$ cat config.mk
export PLATFORM = asap7
export DESIGN_NAME = mux_4x1_nbit_flat
export DESIGN_NICKNAME = d
export VERILOG_FILES = /design/src/rtl/mux_4x1_nbit_if.sv /design/src/rtl/mux_4x1_nbit.sv /design/src/flat_wrapper.sv
export SDC_FILE = /design/constraint.sdc
export NUM_CORES = 1
export LEC_CHECK = 0
export BUFFER_PORTS_ARGS = -buffer_cell BUFx2_ASAP7_75t_R
export CORE_MARGIN = 3
export CORE_UTILIZATION = 41
export CORNER = TC
export CTS_CLUSTER_DIAMETER = 25
export DETAILED_ROUTE_END_ITERATION = 6
export HOLD_SLACK_MARGIN = 2.0
export PLACE_DENSITY = 0.77
export SYNTH_ARGS = -nofsm -noshare
export SYNTH_HDL_FRONTEND = slang
export SYNTH_SLANG_ARGS = --single-unit
$ cat constraint.sdc
# times in ps, capacitances in fF
create_clock -name clk -period 584 [get_ports clk]
set_clock_uncertainty 5 [all_clocks]
set_input_delay 58.4 -clock clk [delete_from_list [all_inputs] [get_ports clk]]
set_output_delay 58.4 -clock clk [all_outputs]
set_load 5 [all_outputs]
$ cat src/rtl/mux_4x1_nbit_if.sv
// Bundle for the 4-input word selector: capture strobe, select, four data
// words in; registered word, valid flag, latched select and change pulse out.
interface mux_4x1_nbit_if #(
    parameter int n = 4
) ();
    logic           en;
    logic [n-1:0]   A;
    logic [n-1:0]   B;
    logic [n-1:0]   C;
    logic [n-1:0]   D;
    logic [1:0]     S;
    logic [n-1:0]   Y;
    logic           Y_valid;
    logic [1:0]     S_q;
    logic           Y_changed;

    modport master (
        output en, A, B, C, D, S,
        input  Y, Y_valid, S_q, Y_changed
    );

    modport slave (
        input  en, A, B, C, D, S,
        output Y, Y_valid, S_q, Y_changed
    );
endinterface

$ cat src/rtl/mux_4x1_nbit.sv
// n-bit 4:1 word selector with a one-cycle registered output, a valid flag,
// the latched select code and a one-cycle pulse when a capture changes Y.
module mux_4x1_nbit #(
    parameter int n = 4
) (
    input  logic          clk,
    input  logic          rst,
    mux_4x1_nbit_if.slave bus
);
    logic [n-1:0] sel_d;
    logic [n-1:0] y_q;
    logic [n-1:0] y_d;
    logic         valid_q;
    logic         valid_d;
    logic [1:0]   s_q;
    logic [1:0]   s_d;
    logic         changed_q;
    logic         changed_d;

    always_comb begin
        sel_d = bus.D;
        unique case (bus.S)
            2'b00:   sel_d = bus.A;
            2'b01:   sel_d = bus.B;
            2'b10:   sel_d = bus.C;
            default: sel_d = bus.D;
        endcase
    end

    // The first capture after reset always pulses, even when the word equals
    // the cleared register contents.
    always_comb begin
        y_d       = y_q;
        valid_d   = valid_q;
        s_d       = s_q;
        changed_d = 1'b0;
        if (bus.en) begin
            y_d       = sel_d;
            valid_d   = 1'b1;
            s_d       = bus.S;
            changed_d = (sel_d != y_q) || !valid_q;
        end
    end

    always_ff @(posedge clk) begin
        if (rst) begin
            y_q       <= '0;
            valid_q   <= 1'b0;
            s_q       <= 2'b00;
            changed_q <= 1'b0;
        end else begin
            y_q       <= y_d;
            valid_q   <= valid_d;
            s_q       <= s_d;
            changed_q <= changed_d;
        end
    end

    assign bus.Y         = y_q;
    assign bus.Y_valid   = valid_q;
    assign bus.S_q       = s_q;
    assign bus.Y_changed = changed_q;
endmodule

$ cat src/flat_wrapper.sv
// flat-port wrapper written by rule: the top's interface ports become plain ports
module mux_4x1_nbit_flat 
#(
    parameter int n = 4
)
  (clk, rst, bus_en, bus_A, bus_B, bus_C, bus_D, bus_S, bus_Y, bus_Y_valid, bus_S_q, bus_Y_changed);
  mux_4x1_nbit_if #(.n(n)) bus_i ();
  input  logic clk;
  input  logic rst;
  input wire logic [$bits(bus_i.en)-1:0] bus_en;
  input wire logic [$bits(bus_i.A)-1:0] bus_A;
  input wire logic [$bits(bus_i.B)-1:0] bus_B;
  input wire logic [$bits(bus_i.C)-1:0] bus_C;
  input wire logic [$bits(bus_i.D)-1:0] bus_D;
  input wire logic [$bits(bus_i.S)-1:0] bus_S;
  output wire logic [$bits(bus_i.Y)-1:0] bus_Y;
  output wire logic [$bits(bus_i.Y_valid)-1:0] bus_Y_valid;
  output wire logic [$bits(bus_i.S_q)-1:0] bus_S_q;
  output wire logic [$bits(bus_i.Y_changed)-1:0] bus_Y_changed;
  assign bus_i.en = bus_en;
  assign bus_i.A = bus_A;
  assign bus_i.B = bus_B;
  assign bus_i.C = bus_C;
  assign bus_i.D = bus_D;
  assign bus_i.S = bus_S;
  assign bus_Y = bus_i.Y;
  assign bus_Y_valid = bus_i.Y_valid;
  assign bus_S_q = bus_i.S_q;
  assign bus_Y_changed = bus_i.Y_changed;
  mux_4x1_nbit #(.n(n)) u_core (.clk(clk), .rst(rst), .bus(bus_i));
endmodule
-- After elaboration in Yosys (flattened, before gate mapping)
Cells that the tools add are included.
- bits in writable memories: 0
- bits of input ports: 21
- bits in latches: 0
- flip-flop bits (word level): 8
- output and inout bits: 8
- logic and storage cells: 13
- ROM bits: 0
- memories kept: 0
- order comparisons: 0
- div/mod/pow operators: 0
- bitwise operators: 1
- muxes and demuxes: 1
- reduce and logical (&&, ||, !) cells: 4
- eq/ne operators: 3
- add/subtract/negate cells: 0
- shift-type cells: 0
- multipliers: 0
- operators with widths (cell ; count):
    4-bit one-hot mux with 3 select lines ; 1
    4-bit inequality test ; 1
    2-bit by 1-bit == test with 1-bit output, second input constant ; 1
    2-bit == test, second input constant ; 1
    2-bit logical NOT ; 1
    2-bit OR reduction ; 1
    1-bit logical NOT ; 1
    1-bit logical OR ; 1
    1-bit NOT ; 1

-- Depth between registers and ports, before layout
Gate-level depths: netlist of run 1.
- word-level depth: 4
- gate-level depth with buffers: 6
- gate-level depth less buffers: 5

-- Worst setup path after synthesis of run 1
No wires, ideal clock.
- kind: input port to flip-flop
- start: input port bus_S[0]
- end: register u_core.changed_q, in the netlist u_core.bus.Y_changed
- data required time: 572.8 ps
- arrival: 218.8 ps
- stages: 6
- setup time: 6.2 ps
- path slack: 354.0 ps
- cell sequence: BUFx4f -> NOR2x1 -> OA211x2 -> AO21x1 -> OR5x1 -> OA31x2
- cells in the longest elaborated chain, start to end: 4
- elaborated cells between the ends (all ways): 6
- RTL lines (item ; RTL line ; text):
    start, declared ; flat_wrapper.sv:15 ; input wire logic [$bits(bus_i.S)-1:0] bus_S;
    2-bit == test (tied with other cells) ; mux_4x1_nbit.sv:22 ; unique case (bus.S)
    4-bit one-hot mux with 3 select lines (*) ; mux_4x1_nbit.sv:22 ;
    4-bit inequality test (*) ; mux_4x1_nbit.sv:41 ; changed_d = (sel_d != y_q) || !valid_q;
    1-bit logical OR (*) ; mux_4x1_nbit.sv:41 ;
    end signal, assigned ; mux_4x1_nbit.sv:55 ; changed_q <= changed_d;
    end, declared ; mux_4x1_nbit.sv:17 ; logic changed_q;
Every way passes the cells marked *; elsewhere a longest branch is shown, timed or not.
A chain may end at the register's enable or synchronous reset.

-- Worst setup path after layout of run 1
Ends and elaborated chain as after synthesis.

==> PnR_summary.wiki, run 1 <==
{| class="wikitable"
! Metric !! Value
|-
| Psw || 0.0162 mW
|-
| Cell internal pwr || 0.0320 mW
|-
| Overflow after GRT || 0
|-
| Top fanout value on the critical path || 18
|-
| Max-cap violations || 0
|-
| Power per standard cell area || 3700 nW/um^2
|-
| Bufs and invs on worst path || 2
|-
| Startpoint type of the worst setup path || input port
|-
| Switching share of power || 33.6%
|-
| Classification of the worst setup path || input port to flip-flop
|-
| Y dimension of the die || 11.0 um
|-
| Number of DRC violations after detailed-routing iteration 0 || 17
|-
| First-pass DRT Iterations || 4
|-
| Resized cells post-CTS || 0
|-
| Relative contribution of the clock network to total power || 21.6%
|-
| Count leader, synth || AND2x2
|-
| Arrival time of the worst setup path || 262 ps
|-
| Logic pwr share || 39.8%
|-
| Most common library cells after synthesis || 14 x AND2x2, 13 x INVx1, 8 x AO21x1, 8 x DFFHQNx1, 6 x OA211x2
|-
| Standard-cell rows || 17
|-
| Share of power burned in registers || 38.7%
|-
| Final setup fails || 0
|-
| Post-CTS setup repair buffer count || 0
|-
| Routed M2 length || 76 um
|-
| Vias in the first global route || 866
|-
| Worst hold slack || 32.4 ps
|-
| Post-synthesis cell type count || 24
|-
| Ports || 29
|-
| Crit-path cells || BUFx2, INVx1, AND2x2, AO21x1, OR5x1, OA31x2
|-
| Gp weighted congestion || 0.455
|-
| Clock transition at the registers of the reported paths || 15 ps
|-
| Number of cells on the worst reg-to-reg path || 5
|-
| Via total after detailed routing || 818
|-
| Final critical delay including setup and external delays || 236 ps
|-
| Area added between synthesis and finish || 27.9%
|-
| Number of cells on the worst hold path || 2
|-
| Port Buffer Count || 28
|-
| Number of buffers between clock root and the deepest sink || 2
|-
| Stages on worst setup path || 6
|-
| Number of flip-flops and latches in the synthesized netlist || 8
|-
| Mean instance size in the synthesized netlist || 0.117 sq um
|-
| Most frequently used flop master after synthesis || DFFHQNx1
|-
| Die area || 121 sq um
|-
| Result of the run || completed
|-
| Top cell family by delay on the critical path || buffers and inverters
|-
| Type of the tightest min-delay check || input port to flip-flop
|-
| Final Cycle Share || 40.3%
|-
| H-Tree Level Count || 1
|-
| Setup repair after global routing missed its margin || no
|-
| Crit end category || flip-flop
|-
| Pin count of the biggest net entering global routing || 19
|-
| Net Count, Synth || 108
|-
| Fillers || 139
|-
| Total Routed Length || 249 um
|-
| Initial cell density of the core || 45.1%
|-
| Number of routed nets with antenna violations || 0
|-
| Final Net Count || 137
|-
| CTS Buf Count || 3
|-
| Library cell occupying the most area in the post-synthesis netlist || DFFHQNx1
|-
| Slowest CP cell || OR5x1
|-
| Post-Synthesis Cells || 87
|-
| Biggest cell delay along the critical path || 45 ps
|-
| Largest cells by area after synthesis || DFFHQNx1 23%, AND2x2 12%, AOI211x1 8.6%
|-
| Width of the chip || 11.0 um
|-
| Cell area after synthesis || 10.2 sq um
|-
| Wire length of the first global-routing pass || 396 um
|-
| Average wire per standard cell || 1.68 um
|-
| M3 wirelength from detailed routing || 91 um
|-
| FMAX || 4240 MHz
|-
| TritonCTS clock tree || done
|-
| CTS root buf || BUFx2
|-
| Worst skew pair latency || 37 ps
|-
| Clock sinks || 8
|-
| Ys async rst share || 0%
|-
| Count of pins over their slew limit || 0
|-
| Core region area || 22.6 sq um
|-
| Worst rel slew slack || 75.9%
|-
| Number of antenna repair diodes || 0
|-
| Detailed placement HPWL || 220 um
|-
| Synth top area share || 22.9%
|-
| Worst voltage drop across the vdd grid || 0.00152 V
|-
| Synth warnings || 1
|-
| Transition at the pin with the smallest max-transition slack || 77.2 ps
|-
| Data required time of the critical path || 610 ps
|-
| Leakage || 9.53 nW
|-
| Number of hold-slack violations in the final timing report || 0
|-
| Total Neg Setup Slack || 0 ps
|-
| Routed wire length on M4 || 50 um
|-
| Overall power after layout || 0.0482 mW
|-
| Quantity of hold-fixing buffers added after cts || 0
|-
| GRT Overall Usage || 2.59%
|-
| Proportion of layout cells with a drive suffix above 1 || 51.8%
|-
| Proportion of synthesized chip area in sequential cells || 22.9%
|-
| DRC Markers || 0
|-
| Post-DR vias/cell || 5.53
|}
state kept, by name, summed over array words and instances, names as in the netlist:
signal,count
u_core.bus.S_q,2
u_core.bus.Y,4
u_core.bus.Y_changed,1
u_core.bus.Y_valid,1
power by group through the flow:
stage	Clock, mW	Sequential [mW]	Combinational (mW)
final	0.0104	0.0186	0.0192
after global routing	0.0116	0.0187	0.0202
after CTS	0.0106	0.0186	0.0194
after detailed placement	0	0.0191	0.0193
after global placement	0	0.0191	0.0191
after floorplan	0	0.0189	0.0150
worst paths after layout:
check,startpoint,end,slack (ps)
worst min-delay path,rst,u_core.bus.Y[3]$_SDFFE_PP0P_,32
worst max-delay path,bus_S[0],u_core.bus.Y_changed$_SDFF_PP0_,348
worst min register to register,u_core.bus.Y[2]$_SDFFE_PP0P_,u_core.bus.Y[2]$_SDFFE_PP0P_,61
worst max register to register,u_core.bus.Y[3]$_SDFFE_PP0P_,u_core.bus.Y_changed$_SDFF_PP0_,350
stage by stage:
| stage | util, % | cell area, sq um | setup slack, ps | instances |
|---|---|---|---|---|
| final | 57.7 | 13.0 | 348 | 148 |
| after floorplan | - | 10.2 | 354 | 87 |
| after global routing | 57.7 | 13.0 | 343 | 148 |
| after global placement | 56.8 | 12.8 | 314 | 145 |
| after CTS | 57.7 | 13.0 | 349 | 148 |
| after detailed placement | 56.8 | 12.8 | 309 | 145 |
cell type report:
cell class	instances	area (sq um)	share of cell area [%]
Clock buffer	3	0.219	1.68
Sequential cell	8	2.33	17.9
Inverter	14	0.627	4.82
Multi-Input combinational cell	61	6.81	52.3
Tap cell	34	0.991	7.61
Timing Repair Buffer	28	2.04	15.7
layout by cell type (no fill, tap or decap):
cell type and instances:
INVx1 13, NOR3x1 2, NAND2x1 5, XNOR2x2 3
AND3x1 1, DFFHQNx1 8, AOI211x1 5, AOI22x1 1
AND2x2 14, OA31x2 1, OR2x2 1, AOI21x1 3
NOR2x1 5, INVx2 1, BUFx2 31, OA21x2 1
OAI21x1 2, AO21x1 8, OA211x2 6, NAND2x2 1
OR5x1 1, AO221x1 1
per-layer routing:
| layer | vias up | part of all wire (%) | track usage (%) |
|---|---|---|---|
| M1 | 346 | - | - |
| M2 | 417 | 31 | 3.91 |
| M3 | 39 | 37 | 4.10 |
| M4 | 16 | 20 | 3.14 |
| M5 | 0 | 12 | 1.98 |
| M6 | 0 | 0 | 0 |
| M7 | - | 0 | 0 |
logic make-up after synthesis:
logic type | synth area share [%]
buf+inv | 10.2
xor+xnor | 4.73
simple gates | 28.1
flops | 22.9
compound gates | 34.1
(Power assumes the default switching activity.)
==> run 2, diff against run 1 <==
--- a/config.mk
+++ b/config.mk
@@ -12,7 +12,7 @@
 export CTS_CLUSTER_DIAMETER = 25
 export DETAILED_ROUTE_END_ITERATION = 6
 export HOLD_SLACK_MARGIN = 2.0
-export PLACE_DENSITY = 0.77
+export PLACE_DENSITY = 0.8
 export SYNTH_ARGS = -nofsm -noshare
 export SYNTH_HDL_FRONTEND = slang
 export SYNTH_SLANG_ARGS = --single-unit
==> constraint.sdc (replaced) <==
# times in ps, capacitances in fF
create_clock -name clk -period 210 [get_ports clk]
set_clock_uncertainty 5 [all_clocks]
set_input_delay 21 -clock clk [delete_from_list [all_inputs] [get_ports clk]]
set_output_delay 21 -clock clk [all_outputs]
set_load 5 [all_outputs]
==> run 2 against run 1 <==
  * Power increased to 2.9 times the previous value
  * Final area increased by 7.6%
  * Worst setup slack got worse by 350 ps
  * Critical path depth decreased by 1
  * Sequential share of layout area decreased by 1.3 points
  * The run now ends with setup timing unresolved
  * Non-clock buffer count increased by 10
==> PnR_summary.wiki, run 2 (synthesis gave the netlist of run 1 again) <==
{| class="wikitable"
! Metric !! Value
|-
| Result of the run || finished, violations left
|-
| Failing checks || setup timing
|-
| Setup slack after layout || -1.55 ps
|-
| Classification of the worst setup path || flip-flop to flip-flop
|-
| Setup repair after global routing missed its margin || yes
|-
| Power per standard cell area || 10000 nW/um^2
|-
| Worst rel slew slack || 84.9%
|-
| CTS Buf Count || 3
|-
| Number of antenna repair diodes || 0
|-
| Final Net Count || 147
|-
| Start point of the critical path || u_core.bus.Y[3]$_SDFFE_PP0P_
|-
| Vias in the first global route || 845
|-
| Start point of the worst hold path || rst
|-
| Worst skew pair latency || 37 ps
|-
| Pre-CTS setup slack || -4.15 ps
|-
| Pin count of the biggest net entering global routing || 13
|-
| First-pass DRT Iterations || 3
|-
| Wire length of the first global-routing pass || 415 um
|-
| Biggest cell delay along the critical path || 57 ps
|-
| Overflow after GRT || 0
|-
| Number of routed nets with antenna violations || 0
|-
| Gp weighted congestion || 0.458
|-
| Final critical delay including setup and external delays || 212 ps
|-
| Total Neg Setup Slack || -1.55 ps
|-
| FMAX || 4730 MHz
|-
| Count of pins over their slew limit || 0
|-
| Startpoint type of the worst setup path || flip-flop
|-
| Psw || 0.0473 mW
|-
| Leading cell type in the layout, fill and taps excluded || BUFx2
|-
| TritonCTS clock tree || done
|-
| M4 Resource Use GR || 3.53%
|-
| Post-CTS setup repair buffer count || 0
|-
| Share of power burned in registers || 36.4%
|-
| Final setup fails || 1
|-
| Layout Cell Area excl Fill || 14.0 sq um
|-
| Number of buffers between clock root and the deepest sink || 2
|-
| Number of hold-slack violations in the final timing report || 0
|-
| DRC Markers || 0
|-
| Y dimension of the die || 11.0 um
|-
| Largest register FFs || 4
|-
| Arrival time of the worst setup path || 240 ps
|-
| Average wire per standard cell || 1.73 um
|-
| Logic pwr share || 42.5%
|-
| Standard-cell rows || 17
|-
| Type of the tightest min-delay check || input port to flip-flop
|-
| Final Cycle Share || 101%
|-
| Initial cell density of the core || 45.1%
|-
| GRT Overall Usage || 2.71%
|-
| Worst hold slack || 11.6 ps
|-
| Max-cap violations || 0
|-
| Placed standard-cell area || 13.7 sq um
|-
| Transition at the pin with the smallest max-transition slack || 48.4 ps
|-
| Area added between synthesis and finish || 37.7%
|-
| Crit-path cells || NOR2x1, OA211x2, AO21x1, OR5x1, OA31x2
|-
| R2r startpoint || u_core.bus.Y[3]$_SDFFE_PP0P_
|-
| Proportion of layout cells with a drive suffix above 1 || 56.5%
|-
| Number of non-filler instances in the completed layout || 158
|-
| Via total after detailed routing || 862
|-
| Overall power after layout || 0.141 mW
|-
| Clock transition at the registers of the reported paths || 15 ps
|-
| Core region area || 22.6 sq um
|-
| Global routing usage on M3 || 4.49%
|-
| Width of the chip || 11.0 um
|-
| Crit end category || flip-flop
|-
| Slowest CP cell || DFFHQNx1
|-
| Clock sinks || 8
|-
| Worst voltage drop across the vdd grid || 0.00474 V
|-
| Data required time of the critical path || 239 ps
|-
| Cell total after placement || 154
|-
| Number of DRC violations after detailed-routing iteration 0 || 22
|-
| Detailed placement HPWL || 245 um
|-
| Port Buffer Count || 28
|-
| CTS root buf || BUFx2
|-
| Commonest non-fill, non-tap cells in the layout || 32 x BUFx2, 14 x AND2x2, 12 x INVx1
|-
| Top fanout value on the critical path || 2
|-
| M2 track demand over resource in global routing || 4.42%
|-
| Die area || 121 sq um
|-
| Post-DR vias/cell || 5.46
|-
| GRT busiest layer || M3
|-
| Leakage || 10.8 nW
|-
| Ports || 29
|-
| Cell internal pwr || 0.0934 mW
|-
| Relative contribution of the clock network to total power || 21.1%
|-
| Switching share of power || 33.6%
|-
| H-Tree Level Count || 1
|-
| Utilization after layout || 62.1%
|-
| Total Routed Length || 273 um
|}
==> run 2: changes by cell type in the layout (fill, tap and decap cells not counted), sizes merged <==
cell / delta
BUF: +10
==> run 2: power by group through the flow <==
stage                     Clock, mW  Combinational [mW]  Sequential [mW]
after floorplan                   0              0.0417           0.0527
after global placement            0              0.0590           0.0525
after detailed placement          0              0.0599           0.0524
after CTS                    0.0300              0.0603           0.0512
after global routing         0.0321              0.0626           0.0513
final                        0.0297              0.0598           0.0513
==> run 2: repair_timing <==
item | 4_1_cts | 5_1_grt
setup endpoints to repair | 1 | 1
hold buffers | 1 | 0
hold endpoints to repair | 3 | 0
gates cloned | 0 | 0
pin swaps | 0 | 2
resized for setup | 0 | 0
==> run 2: worst paths after layout <==
kind / end / depth (start not counted) / slack (ps)
max reg2reg: u_core.bus.Y_changed$_SDFF_PP0_ / 5 / -2
max: u_core.bus.Y_changed$_SDFF_PP0_ / 5 / -2
min: u_core.bus.Y[3]$_SDFFE_PP0P_ / 3 / 12
min reg2reg: u_core.bus.Y[2]$_SDFFE_PP0P_ / 1 / 62
==> run 2: cell type report <==
type	instances	area, sq um
timing repair buffer	38	3.02
clock buffer	3	0.219
multi-input combinational	61	6.81
fill	139	8.54
inverter	14	0.642
tap	34	0.991
sequential	8	2.33
==> run 2: critical path, delay by kind of cell (launching register included) <==
family	cells	cell delay [ps]
flip-flops	1	57
AND/OR/NAND/NOR	2	61
AO/OA/AOI/OAI	3	84
==> run 2: per-layer routing <==
layer / part of all wire (%) / up-vias / wire length [um]
M1: - / 366 / -
M2: 31 / 434 / 84
M3: 41 / 51 / 112
M4: 21 / 11 / 57
M5: 7.0 / 0 / 19
M6: 0 / 0 / 0
M7: 0 / - / 0
